==> config.mk <==
export PLATFORM = asap7
export DESIGN_NAME = encode_packetizer
export DESIGN_NICKNAME = d
export VERILOG_FILES = /design/src/rtl/encode_pkg.sv /design/src/rtl/sync_fifo.sv /design/src/rtl/encode_packetizer.sv
export SDC_FILE = /design/constraint.sdc
export NUM_CORES = 1
export LEC_CHECK = 0
export BUFFER_PORTS_ARGS = -buffer_cell BUFx2_ASAP7_75t_R
export CORE_AREA = 1 1 18.7 14.5
export CORNER = TC
export DETAILED_ROUTE_END_ITERATION = 8
export DIE_AREA = 0 0 19.7 15.5
export HOLD_SLACK_MARGIN = 10.0
export PLACE_DENSITY = 0.86
export SLEW_MARGIN = 20
export SYNTH_ARGS = -nofsm -noshare
export SYNTH_HDL_FRONTEND = slang
export SYNTH_SLANG_ARGS = --single-unit
==> constraint.sdc <==
# times in ps, capacitances in fF
create_clock -name clk -period 420 [get_ports clk]
set_input_delay 21 -clock clk [delete_from_list [all_inputs] [get_ports clk]]
set_output_delay 21 -clock clk [all_outputs]
set_load 2 [all_outputs]
==> src/rtl/encode_pkg.sv <==
// encode_pkg: header constants and encoding helpers shared by the packetizer.
package encode_pkg;
  localparam logic [2:0] HDR_3OF6 = 3'b001;
  localparam logic [2:0] HDR_CHK = 3'b010;
  localparam int NX_MAX = 1024;
  function automatic logic [5:0] enc3of6(input logic [2:0] v);
    case (v)
      3'd0: enc3of6 = 6'b000111;
      3'd1: enc3of6 = 6'b001011;
      3'd2: enc3of6 = 6'b001101;
      3'd3: enc3of6 = 6'b001110;
      3'd4: enc3of6 = 6'b010011;
      3'd5: enc3of6 = 6'b010101;
      3'd6: enc3of6 = 6'b010110;
      default: enc3of6 = 6'b011001;
    endcase
  endfunction
  // Fixed-bound loop keeps this synthesizable; callers zero-extend to NX_MAX bits.
  function automatic logic [3:0] nibble_xor(input logic [NX_MAX-1:0] v, input int n);
    nibble_xor = '0;
    for (int i = 0; i < NX_MAX / 4; i++)
      if (i < n) nibble_xor ^= v[4*i+:4];
  endfunction
endpackage

==> src/rtl/sync_fifo.sv <==
// sync_fifo: power-of-2 depth FIFO with occupancy count and full/empty flags.
module sync_fifo #(
  parameter int WIDTH = 8,
  parameter int DEPTH = 4,
  localparam int AW = $clog2(DEPTH)
) (
  input  logic             clk,
  input  logic             rst_n,
  input  logic             push,
  input  logic             pop,
  input  logic [WIDTH-1:0] din,
  output logic [WIDTH-1:0] dout,
  output logic [AW:0]      count,
  output logic             full,
  output logic             empty
);
  logic [WIDTH-1:0] mem [DEPTH];
  logic [AW-1:0] wr_ptr, rd_ptr;
  logic do_push, do_pop;
  assign full = count == (AW+1)'(DEPTH);
  assign empty = count == '0;
  assign do_push = push && !full;
  assign do_pop = pop && !empty;
  assign dout = mem[rd_ptr];
  always_ff @(posedge clk or negedge rst_n)
    if (!rst_n) begin
      wr_ptr <= '0;
      rd_ptr <= '0;
      count <= '0;
    end else begin
      wr_ptr <= wr_ptr + AW'(do_push);
      rd_ptr <= rd_ptr + AW'(do_pop);
      count <= count + (AW+1)'(do_push) - (AW+1)'(do_pop);
    end
  always_ff @(posedge clk)
    if (do_push) mem[wr_ptr] <= din;
endmodule

==> src/rtl/encode_packetizer.sv <==
// encode_packetizer: buffers node packets and emits 3-of-6 or checksummed router packets.
module encode_packetizer
  import encode_pkg::*;
#(
  parameter int PAYLOAD_W = 24,
  parameter int ADDR_W = 4,
  parameter int DEPTH = 4,
  localparam int PKT_W = 3 + ADDR_W + 2 * PAYLOAD_W,
  localparam int IN_W = 1 + ADDR_W + PAYLOAD_W,
  localparam int CW = $clog2(DEPTH) + 1
) (
  input  logic             clk,
  input  logic             rst_n,
  input  logic             in_valid,
  output logic             in_ready,
  input  logic [IN_W-1:0]  in_pkt,
  output logic             out_valid,
  input  logic             out_ready,
  output logic [PKT_W-1:0] out_pkt,
  output logic [CW-1:0]    fifo_count,
  output logic [15:0]      pkt_count
);
  logic [IN_W-1:0] head;
  logic [2*PAYLOAD_W-1:0] code;
  logic [PKT_W-1:0] enc;
  logic full, empty, load;
  // Ready depends only on occupancy so out_ready never reaches in_ready.
  assign in_ready = !full;
  assign load = !empty && (!out_valid || out_ready);
  sync_fifo #(.WIDTH(IN_W), .DEPTH(DEPTH)) u_fifo (
    .clk(clk),
    .rst_n(rst_n),
    .push(in_valid),
    .pop(load),
    .din(in_pkt),
    .dout(head),
    .count(fifo_count),
    .full(full),
    .empty(empty)
  );
  always_comb begin
    code = '0;
    for (int i = 0; i < PAYLOAD_W / 3; i++) code[6*i+:6] = enc3of6(head[3*i+:3]);
  end
  assign enc = head[IN_W-1]
    ? {HDR_3OF6, head[PAYLOAD_W+:ADDR_W], code}
    : {HDR_CHK, head[PAYLOAD_W+:ADDR_W], head[PAYLOAD_W-1:0],
       nibble_xor(NX_MAX'(head[PAYLOAD_W-1:0]), PAYLOAD_W / 4), {(PAYLOAD_W-4){1'b0}}};
  always_ff @(posedge clk or negedge rst_n)
    if (!rst_n) begin
      out_valid <= 1'b0;
      out_pkt <= '0;
      pkt_count <= '0;
    end else begin
      if (load) begin
        out_valid <= 1'b1;
        out_pkt <= enc;
      end else if (out_ready) out_valid <= 1'b0;
      if (out_valid && out_ready && pkt_count != 16'hFFFF) pkt_count <= pkt_count + 16'd1;
    end
endmodule
* Word level (Yosys, flattened, before mapping)
Memory sizes are Yosys's and may differ from the RTL's. Cells that the tools add are included.
Operators by class: bitwise logic cells 5, equality and inequality tests 50, add/sub/neg operators 5, reduce and logical (&&, ||, !) cells 19, mux-type cells 13
Operators with widths (number):
- case mux 5 bit (7 select lines) | 8
- == test 3 bit, second input constant | 25
- 2-to-1 mux 54 bit | 1
- == test 3 x 2 -> 1 bit, second input constant | 16
- zero test 3 bit | 9
- == test 3 x 1 -> 1 bit, second input constant | 8
- bitwise XOR 4 bit | 5
- adder 16 x 1 -> 16 bit, second input constant | 1
- != test 16 bit, second input constant | 1
- logical AND 1 bit | 5
- adder 2 x 1 -> 2 bit | 2
- 2-to-1 mux 1 bit | 4
- adder 3 x 1 -> 3 bit | 1
- zero test 1 bit | 3
- subtractor 3 x 1 -> 3 bit | 1
- nonzero test 2 bit | 1
- logical OR 1 bit | 1
Word-level totals: output and inout port bits 76, RAM bits 116, input port bits 33, register bits after elaboration 79, word-level logic and storage cells 99, memories kept 1
Memories:
- u_fifo.mem | words 4, bits a word 29, rd ports 1, clocked after memory_dff 0, write ports 1, RTL line sync_fifo.sv:17 | logic [WIDTH-1:0] mem [DEPTH];

* Longest topological paths before layout
Gate-level depths: netlist of the first run. An unclocked memory read counts as a cell.
depth in word-level cells 7, depth in mapped cells 11

* Cells and area by module
Synthesis of the first run repeated with hierarchy kept, for this count alone.
Second synthesis, totals: cell total of the unflattened synthesis 1110, area total of the unflattened synthesis 142.811 um^2
By module, submodules not included:
- sync_fifo | area an instance 84.170 um^2, times used 1, seq. area each 36.479 um^2, cells each 681
- encode_packetizer | area an instance 58.641 um^2, times used 1, seq. area each 25.777 um^2, cells each 429

* Worst setup path before layout of the first run
Ideal clock, no wire load.
kind reg-to-reg, start reg u_fifo.rd_ptr[1], end reg out_pkt[22], setup time 19.7 ps, cell stages (with the launch flop) 10, clock period less this slack 320.9 ps, arrival time 301.2 ps, path slack 99.1 ps, cell sequence DFFASRHQNx1 BUFx12f BUFx12f BUFx12f OA211x2 AO21x2 XOR2x2 XNOR2x1 OR3x1 AND3x2
On the way: longest elaborated chain between the ends 7
Ends and longest elaborated chain:
- start, declared | RTL line sync_fifo.sv:18 | logic [AW-1:0] wr_ptr, rd_ptr;
- start signal, assigned | RTL line sync_fifo.sv:32 | rd_ptr <= rd_ptr + AW'(do_pop);
- memory read (4 x 29 bit) *
- bitwise XOR 4 bit (5 in a row) | RTL line encode_pkg.sv:22 | if (i < n) nibble_xor ^= v[4*i+:4];
- 2-to-1 mux 54 bit * | RTL line encode_packetizer.sv:46 | ? {HDR_3OF6, head[PAYLOAD_W+:ADDR_W], code}
- end signal, assigned | RTL line encode_packetizer.sv:57 | out_pkt <= enc;
- end, declared | RTL line encode_packetizer.sv:19 | output logic [PKT_W-1:0] out_pkt,
Every way passes the cells marked *; elsewhere a longest branch is shown, timed or not. A chain may end at the register's enable or synchronous reset.

* Final worst setup path of the first run
start reg u_fifo.rd_ptr[1], end reg out_pkt[21]
Same word-level chain as after synthesis.

==> flow_summary.json, run 1 <==
{
  "setup_violations": 0,
  "route.m4.wl_microns": 338,
  "globalRouteOverflowTotal": 0,
  "synth-warning-count": 1,
  "cp_slowest_cell": "DFFASRHQNx1",
  "syn_area_sq_um": 139,
  "r2r_cells": 8,
  "status": "finished clean",
  "min_path_type": "input port to register",
  "h-tree-depth": 4,
  "arrival_ps": 436,
  "leakage_nw": 122,
  "fillers": 1108,
  "p_per_area_nw_per_um2": 23200,
  "drtPass1Iterations": 4,
  "clkTransAtPathRegs_ps": 17,
  "io_buffers": 104,
  "synth_most_common_cell": "AO21x1",
  "drt_iter0_drc": 324,
  "core-area_sq_um": 234,
  "async_flop_share": 0.393,
  "yosysTopAreaCell": "DFFHQNx1",
  "cts-root-buf": "BUFx4",
  "gp_congestion": 0.585,
  "synth_ff_type": "DFFHQNx1",
  "drt-m2-wl_mm": 1.02,
  "timing.critical_path.buf_inv": 1,
  "wl_mm": 2.74,
  "fin_skew_ps": 6.53,
  "placed_area_sq_um": 148,
  "tightestPinTransition_ps": 158,
  "post_cts.repair.setup_buffers": 0,
  "drc": 0,
  "worstSetupPathType": "register to register",
  "ys_ff_latch": 191,
  "start_util": 0.594,
  "vias": 9946,
  "cts_tree": "built",
  "grt_start_max_net_pins": 65,
  "synth.distinct_cells": 42,
  "relSlewSlack": 0.506,
  "fin_area_sq_um": 165,
  "die_h_microns": 15.5,
  "clock_latency_ps": 88,
  "grt_pass1_wl_mm": 4.33,
  "cts_buffer_depth": 2,
  "fin_crit_sh": 0.878,
  "drv_slew": 0,
  "required_ps": 487,
  "wl_per_cell_microns": 1.90,
  "ir_drop_mv": 8.09,
  "nNetsFinal": 1363,
  "die_w_microns": 19.7,
  "cts_resized": 0,
  "synth.area.top_cells": "DFFHQNx1, DFFASRHQNx1, AO21x1",
  "post-route-util": 0.704,
  "dr.max_layer_used": "M5",
  "path_delay_family": "XOR/XNOR gates",
  "area_growth_pct": 18.6,
  "num_rows": 49,
  "io_pins": 109,
  "setup_tns_ps": 0,
  "synth_cells": 1028,
  "cts_made_buffers": 17,
  "fin_crit_ps": 369,
  "fmax_mhz": 2710,
  "crit_chain": "BUFx6f -> OR2x2 -> OAI21x1 -> AO21x1 -> XNOR2x1 -> XNOR2x1 -> XNOR2x1 -> OA21x2",
  "crit_top_cell": "XNOR2x1",
  "min_path_cells": 5,
  "cts.sinks": 191,
  "routed_via_density": 6.91,
  "postRouteAntennaNets": 0,
  "route.m3.wl_mm": 1.31,
  "syn_avg_cell_area_sq_um": 0.135,
  "path_max_fanout": 48,
  "drive_above_1_share": 0.347,
  "crit_path_start_kind": "register",
  "end_kind": "register",
  "dieArea_sq_um": 305,
  "grt_use_total": 0.108,
  "cap_violations": 0,
  "synthTopCellsByCount": "AO21x1, INVx1, NOR2x1, DFFHQNx1, DFFASRHQNx1",
  "layout.area.seq_sq_um": 62.3,
  "hold_viol": 0,
  "multi_input_area_sq_um": 63.4,
  "path_depth": 8,
  "grt_pass1_vias": 8940,
  "rsz0062_at_grt": "no",
  "ys_seq_area_frac": 0.449,
  "antenna_cells": 0,
  "synth_top_area_frac": 0.244,
  "dpl.hpwl_mm": 1.86,
  "cpPeakStageDelay_ps": 73
}
## sequential cells by signal, indices dropped and copies added (netlist names)
signal         cells
u_fifo.mem       116
out_valid          1
pkt_count         16
u_fifo.count       3
out_pkt           51
u_fifo.rd_ptr      2
u_fifo.wr_ptr      2
## what timing repair did
item / CTS / global route
setup endpoints to repair: 0 / 0
hold endpoints to repair: 197 / 13
hold buffers: 141 / 7
## worst min-delay path, cell delays in order
cell and delay, ps:
BUFx2 15, BUFx2 17, BUFx2 17, BUFx2 21
AO21x1 22
## layout make-up
| class | count | share of cell area |
|---|---|---|
| multi-input cells | 625 | 0.385 |
| flip-flops and latches | 191 | 0.378 |
| repair buffers | 274 | 0.127 |
| inverters | 141 | 0.0377 |
| clock buffers | 20 | 0.0238 |
| tie cells | 79 | 0.0210 |
| well taps | 98 | 0.0174 |
| clock inverters | 12 | 0.00974 |
## path summary, 6_finish.rpt
path,start,slack (ps),end
setup / recovery,u_fifo.rd_ptr[1],51,out_pkt[21]
hold / removal,in_pkt[21],12,u_fifo.mem[2][21]
setup reg to reg,u_fifo.rd_ptr[1],51,out_pkt[21]
hold reg to reg,out_pkt[3],58,out_pkt[3]
max in group asynchronous,rst_n,294,out_pkt[24]
min in group asynchronous,rst_n,14,u_fifo.count[0]
## per-layer routing
metal	vias up	global-route usage
M3	705	0.208
M4	83	0.0281
M5	0	0.0266
M7	-	0
M6	0	0
M2	5316	0.269
M1	3842	-
## through the flow
stage / instances / hold slack (ps) / worst slack (ps) / power (mW)
global placement: 1260 / 30.3 / 70.3 / 3.30
CTS: 1433 / 10.7 / 59.1 / 3.81
global route: 1440 / 10.1 / 44.0 / 3.95
detailed placement: 1260 / 30.8 / 64.2 / 3.33
floorplan: 1105 / -0.163 / 99.1 / 3.12
finish: 1440 / 12.3 / 51.0 / 3.82
## report_power, final
| group | switching, mW | leakage, nW | internal (mW) |
|---|---|---|---|
| combinational | 1.10 | 74.6 | 1.12 |
| sequential | 0.185 | 39.9 | 0.994 |
| clock | 0.213 | 7.26 | 0.209 |
## cells in the final DEF, fill, tap and decap left out, types with 23 or more instances in the layout
| cell type | synthesis | layout |
|---|---|---|
| BUFx2 | 39 | 252 |
| DFFHQNx1 | 116 | 116 |
| DFFASRHQNx1 | 75 | 75 |
| OA211x2 | 58 | 58 |
| NOR2x1 | 129 | 129 |
| AND3x1 | 26 | 26 |
| NAND2x1 | 67 | 67 |
| OR3x1 | 23 | 23 |
| XNOR2x2 | 27 | 27 |
| TIEHIx1 | 1 | 75 |
| AO21x1 | 156 | 156 |
| INVx1 | 139 | 139 |
## cell families after synthesis
family	after synthesis	synth area share
AOI/OAI and AO/OA	280	0.206
xor gates and xnor gates	44	0.0517
adders and majority gates	6	0.00620
buffers and inverters	210	0.0940
DFF	191	0.449
other	2	0.000631
and+or+nand+nor	295	0.193
Note: power is estimated with default switching activity, not from simulation.
==> run 2: changes to the inputs <==
--- a/config.mk
+++ b/config.mk
@@ -5,13 +5,13 @@
 export SDC_FILE = /design/constraint.sdc
 export NUM_CORES = 1
 export LEC_CHECK = 0
-export BUFFER_PORTS_ARGS = -buffer_cell BUFx2_ASAP7_75t_R
 export CORE_AREA = 1 1 18.7 14.5
 export CORNER = TC
 export DETAILED_ROUTE_END_ITERATION = 8
 export DIE_AREA = 0 0 19.7 15.5
+export DONT_BUFFER_PORTS = 1
 export HOLD_SLACK_MARGIN = 10.0
-export PLACE_DENSITY = 0.86
+export PLACE_DENSITY = 0.82
 export SLEW_MARGIN = 20
 export SYNTH_ARGS = -nofsm -noshare
 export SYNTH_HDL_FRONTEND = slang
==> flow_summary.json, run 2 (same netlist as run 1, synthesis figures left out) <==
{
  "relSlewSlack": 0.548,
  "p_per_area_nw_per_um2": 23500,
  "cpPeakStageDelay_ps": 70,
  "use_m4": 0.0316,
  "grt_use_total": 0.107,
  "crit_top_cell": "XNOR2x1",
  "switchingPower_mw": 1.51,
  "most-common-layout-cells": "BUFx2, AO21x1, INVx1",
  "gp_congestion": 0.572,
  "dpl.hpwl_mm": 1.76,
  "grt_pass1_wl_mm": 4.23,
  "fin_skew_ps": 7.03,
  "ir_drop_mv": 8.66,
  "fmax_mhz": 2680,
  "grt_pass1_vias": 8669,
  "crit_path_start_kind": "register",
  "fin_crit_ps": 374,
  "multi_input_area_sq_um": 63.4,
  "r2r-start": "u_fifo.rd_ptr[1]",
  "min_from": "in_pkt[2]",
  "vias": 9567,
  "h-tree-depth": 4,
  "clock_latency_ps": 87,
  "path_delay_family": "XOR/XNOR gates",
  "hold_viol": 0,
  "path_max_fanout": 92,
  "num_rows": 49,
  "clkTransAtPathRegs_ps": 18,
  "start_util": 0.594,
  "largestRegisters": "u_fifo.mem x116, out_pkt x51, pkt_count x16",
  "setup_violations": 0,
  "drv_slew": 0,
  "cts-root-buf": "BUFx4",
  "drt_iter0_drc": 305,
  "route.m4.wl_microns": 321,
  "wl_mm": 2.68,
  "drt-m2-wl_microns": 996,
  "tightestPinTransition_ps": 145,
  "dieArea_sq_um": 305,
  "arrival_ps": 441,
  "path_depth": 8,
  "die_w_microns": 19.7,
  "largest_reg_flops": 116,
  "cts_tree": "built",
  "r2r_cells": 8,
  "pwr-share-comb": 0.571,
  "swShare": 0.394,
  "timing.critical_path.buf_inv": 1,
  "postRouteAntennaNets": 0,
  "power_frac_seq": 0.306,
  "cts_made_buffers": 17,
  "min_path_type": "input port to register",
  "globalRouteOverflowTotal": 0,
  "drtPass1Iterations": 3,
  "rsz0062_at_grt": "no",
  "leakage_nw": 118,
  "gr-max-usage-layer": "M2",
  "antenna_cells": 0,
  "pre_cts_ws_ps": 58.0,
  "cp_slowest_cell": "DFFASRHQNx1",
  "nNetsFinal": 1319,
  "required_ps": 487,
  "drive_above_1_share": 0.325,
  "min_path_cells": 5,
  "grt_start_max_net_pins": 93,
  "largest-register": "u_fifo.mem",
  "cts.sinks": 191,
  "io_buffers": 0,
  "final_common_cell": "BUFx2",
  "status": "finished clean",
  "fin_crit_sh": 0.890,
  "grtUsagem3": 0.212,
  "route.m3.wl_mm": 1.29,
  "io_pins": 109,
  "power.internal_mw": 2.33,
  "crit_chain": "BUFx10 -> OR2x2 -> OAI21x1 -> AO21x1 -> XNOR2x1 -> XNOR2x1 -> XNOR2x1 -> OA21x2",
  "critPathLaunch": "u_fifo.rd_ptr[1]",
  "fillers": 1200,
  "cap_violations": 0,
  "end_kind": "register",
  "worst_slack_ps": 46.3,
  "cts_buffer_depth": 2,
  "layout.area.seq_sq_um": 62.3,
  "core-area_sq_um": 234,
  "drc": 0,
  "die_h_microns": 15.5,
  "wl_per_cell_microns": 1.92,
  "setup_tns_ps": 0,
  "area_growth_pct": 17.7,
  "routed_via_density": 6.85,
  "clock_power_share": 0.123,
  "worstSetupPathType": "register to register",
  "m2_usage": 0.257
}
run 2: cell count changes in the layout (fill, tap and decap cells not counted), sizes merged:
cell / delta
BUF: -45
CKINVDC: +6
INV: -5
run 2: through the flow:
step	util	instance area (sq um)	std cells	total power [mW]	hold WS, ps
after floorplan	-	142	1105	3.12	-0.163
after global placement	0.601	140	1155	3.20	1.55
after detailed placement	0.601	140	1155	3.23	0.960
after CTS	0.698	163	1393	3.83	10.4
after global routing	0.699	163	1396	3.97	9.93
final	0.699	163	1396	3.84	13.0
run 2: path summary, 6_finish.rpt:
| kind | end | slack [ps] |
|---|---|---|
| hold reg to reg | out_pkt[9] | 57 |
| setup / recovery | out_pkt[21] | 46 |
| setup reg to reg | out_pkt[21] | 46 |
| hold / removal | u_fifo.mem[3][2] | 13 |
| max in group asynchronous | out_pkt[38] | 337 |
| min in group asynchronous | u_fifo.count[1] | 23 |
run 2: what timing repair did:
action / CTS / global route
hold buffers: 206 / 3
endpoints found under the hold margin: 203 / 6
setup buffers: 0 / 0
run 2: routing by layer:
metal  vias to the layer above  part of all wire
M7                           -                 0
M3                         602              0.48
M2                        5135              0.37
M6                           0                 0
M5                           0             0.025
M1                        3752                 -
M4                          78              0.12
run 2: worst register-to-register path, stage delays in order (launching register included):
cell and delay [ps]:
DFFASRHQNx1 70, BUFx10 51, OR2x2 59, OAI21x1 8
AO21x1 52, XNOR2x1 40, XNOR2x1 30, XNOR2x1 25
OA21x2 22
run 2: area by class of cell:
| type | count | area share |
|---|---|---|
| Multi-Input combinational cell | 625 | 0.388 |
| Sequential cell | 191 | 0.381 |
| Timing Repair Buffer | 230 | 0.108 |
| Inverter | 141 | 0.0380 |
| Clock buffer | 19 | 0.0260 |
| Tie cell | 79 | 0.0212 |
| Clock inverter | 13 | 0.0201 |
| Tap cell | 98 | 0.0175 |
run 2: power groups by stage:
stage          Combinational, mW  Clock [mW]  Sequential, mW
3_3_place_gp                2.01           0            1.19
6_report                    2.19       0.471            1.18
3_5_place_dp                2.03           0            1.19
4_1_cts                     2.18       0.472            1.18
5_1_grt                     2.29       0.487            1.19
2_1_floorplan               1.95           0            1.17
==> run 3: changes to the inputs <==
--- a/config.mk
+++ b/config.mk
@@ -5,13 +5,13 @@
 export SDC_FILE = /design/constraint.sdc
 export NUM_CORES = 1
 export LEC_CHECK = 0
-export CORE_AREA = 1 1 18.7 14.5
+export CORE_AREA = 1 1 19.5 15.1
 export CORNER = TC
 export DETAILED_ROUTE_END_ITERATION = 8
-export DIE_AREA = 0 0 19.7 15.5
+export DIE_AREA = 0 0 20.5 16.1
 export DONT_BUFFER_PORTS = 1
 export HOLD_SLACK_MARGIN = 10.0
-export PLACE_DENSITY = 0.82
+export PLACE_DENSITY = 0.76
 export SLEW_MARGIN = 20
 export SYNTH_ARGS = -nofsm -noshare
 export SYNTH_HDL_FRONTEND = slang
==> flow_summary.json, run 3 (same netlist as run 1, synthesis figures left out) <==
{
  "dpl.hpwl_mm": 1.80,
  "globalRouteOverflowTotal": 0,
  "post-route-util": 0.643,
  "area_growth_pct": 17.8,
  "setup_violations": 0,
  "start_util": 0.546,
  "postRouteAntennaNets": 0,
  "hold_viol": 0,
  "fmax_mhz": 2600,
  "clock_latency_ps": 88,
  "io_pins": 109,
  "status": "finished clean",
  "nNetsFinal": 1321,
  "drive_above_1_share": 0.326,
  "drtPass1Iterations": 4,
  "cap_violations": 0,
  "fin_crit_ps": 384,
  "r2r_cells": 8,
  "arrival_ps": 452,
  "post-place-cells": 1156,
  "min_path_cells": 5,
  "end_kind": "register",
  "grt_pass1_wl_mm": 4.32,
  "min_path_type": "input port to register",
  "rsz0062_at_grt": "no",
  "drv_slew": 0,
  "die_h_microns": 16.1,
  "wl_mm": 2.76,
  "crit_path_start_kind": "register",
  "multi_input_area_sq_um": 63.4,
  "largestRegisters": "u_fifo.mem x116, out_pkt x51, pkt_count x16",
  "drt_iter0_drc": 277,
  "layout.area.seq_sq_um": 62.3,
  "die_w_microns": 20.5,
  "m2_usage": 0.248,
  "cts-root-buf": "BUFx4",
  "largest_reg_flops": 116,
  "num_rows": 51,
  "dieArea_sq_um": 330,
  "gr-max-usage-layer": "M2",
  "reg2reg_slack_ps": 36,
  "h-tree-depth": 4,
  "p_per_area_nw_per_um2": 23800,
  "ir_drop_mv": 6.81,
  "cts_tree": "built",
  "fin_skew_ps": 6.04,
  "gp_congestion": 0.573,
  "fin_cells": 1402,
  "most-common-layout-cells": "BUFx2, AO21x1, INVx1",
  "placed_area_sq_um": 140,
  "fin_crit_sh": 0.915,
  "largest-register": "u_fifo.mem",
  "grt_use_total": 0.101,
  "worstSetupPathType": "register to register",
  "relSlewSlack": 0.405,
  "power_mw": 3.89,
  "hold_buffers": 206,
  "required_ps": 487,
  "vias": 9767,
  "final_common_cell": "BUFx2",
  "fillers": 1308,
  "tightestPinTransition_ps": 190,
  "grt_start_max_net_pins": 76,
  "holdPathEnd": "u_fifo.mem[1][12]",
  "io_buffers": 0,
  "r2r_end": "out_pkt[21]",
  "cts_made_buffers": 17,
  "clkTransAtPathRegs_ps": 20,
  "fin_area_sq_um": 163,
  "grtUsagem3": 0.199,
  "setup_tns_ps": 0,
  "use_m4": 0.0332,
  "leakage_nw": 120,
  "cts.sinks": 191,
  "post_cts.repair.setup_buffers": 0,
  "cts_buffer_depth": 2,
  "wl_per_cell_microns": 1.97,
  "antenna_cells": 0,
  "min_from": "in_pkt[12]",
  "grt_pass1_vias": 8812,
  "path_max_fanout": 60,
  "core-area_sq_um": 254,
  "r2r-start": "u_fifo.rd_ptr[1]",
  "drc": 0,
  "routed_via_density": 6.97
}
[run 3: worst max path at each step]
stage                           from     endpoint  slack, ps  cells past startpoint
detailed placement  u_fifo.rd_ptr[1]  out_pkt[24]         54                      8
CTS                 u_fifo.rd_ptr[1]  out_pkt[24]         48                      8
floorplan           u_fifo.rd_ptr[1]  out_pkt[22]         99                      9
global route        u_fifo.rd_ptr[1]  out_pkt[21]         36                      8
finish              u_fifo.rd_ptr[1]  out_pkt[21]         36                      8
global placement    u_fifo.rd_ptr[1]  out_pkt[36]         62                      8
[run 3: final cells by class]
type | count | share of cell area
clock buffer | 23 | 0.0352
sequential | 191 | 0.381
multi-input combinational | 625 | 0.388
tie | 79 | 0.0211
clock inverter | 9 | 0.0110
inverter | 141 | 0.0379
tap | 102 | 0.0182
timing repair buffer | 232 | 0.108
[run 3: where the power goes]
| group | total, mW | internal (mW) | switching, mW |
|---|---|---|---|
| Clock | 0.537 | 0.311 | 0.226 |
| Combinational | 2.18 | 1.08 | 1.09 |
| Sequential | 1.18 | 0.993 | 0.184 |
[run 3: worst max-delay path, cell delays in order, from the launching register on]
cell and delay, ps:
DFFASRHQNx1 74, BUFx6f 43, OR2x2 45, OAI21x1 9, AO21x1 52, XNOR2x1 38, XNOR2x1 29, XNOR2x1 24
OA21x2 22
[run 3: metrics by stage]
| stage | setup slack [ps] | hold slack (ps) |
|---|---|---|
| after floorplan | 99.1 | -0.163 |
| final | 35.8 | 11.6 |
| after global placement | 62.4 | 1.73 |
| after global routing | 36.4 | 10.1 |
| after detailed placement | 54.0 | 1.70 |
| after CTS | 48.4 | 10.0 |
[run 3: per-layer routing]
metal | share of wire | wire (microns)
M5 | 0.020 | 56
M2 | 0.38 | 1060
M6 | 0 | 0
M4 | 0.11 | 310
M7 | 0 | 0
M3 | 0.48 | 1330
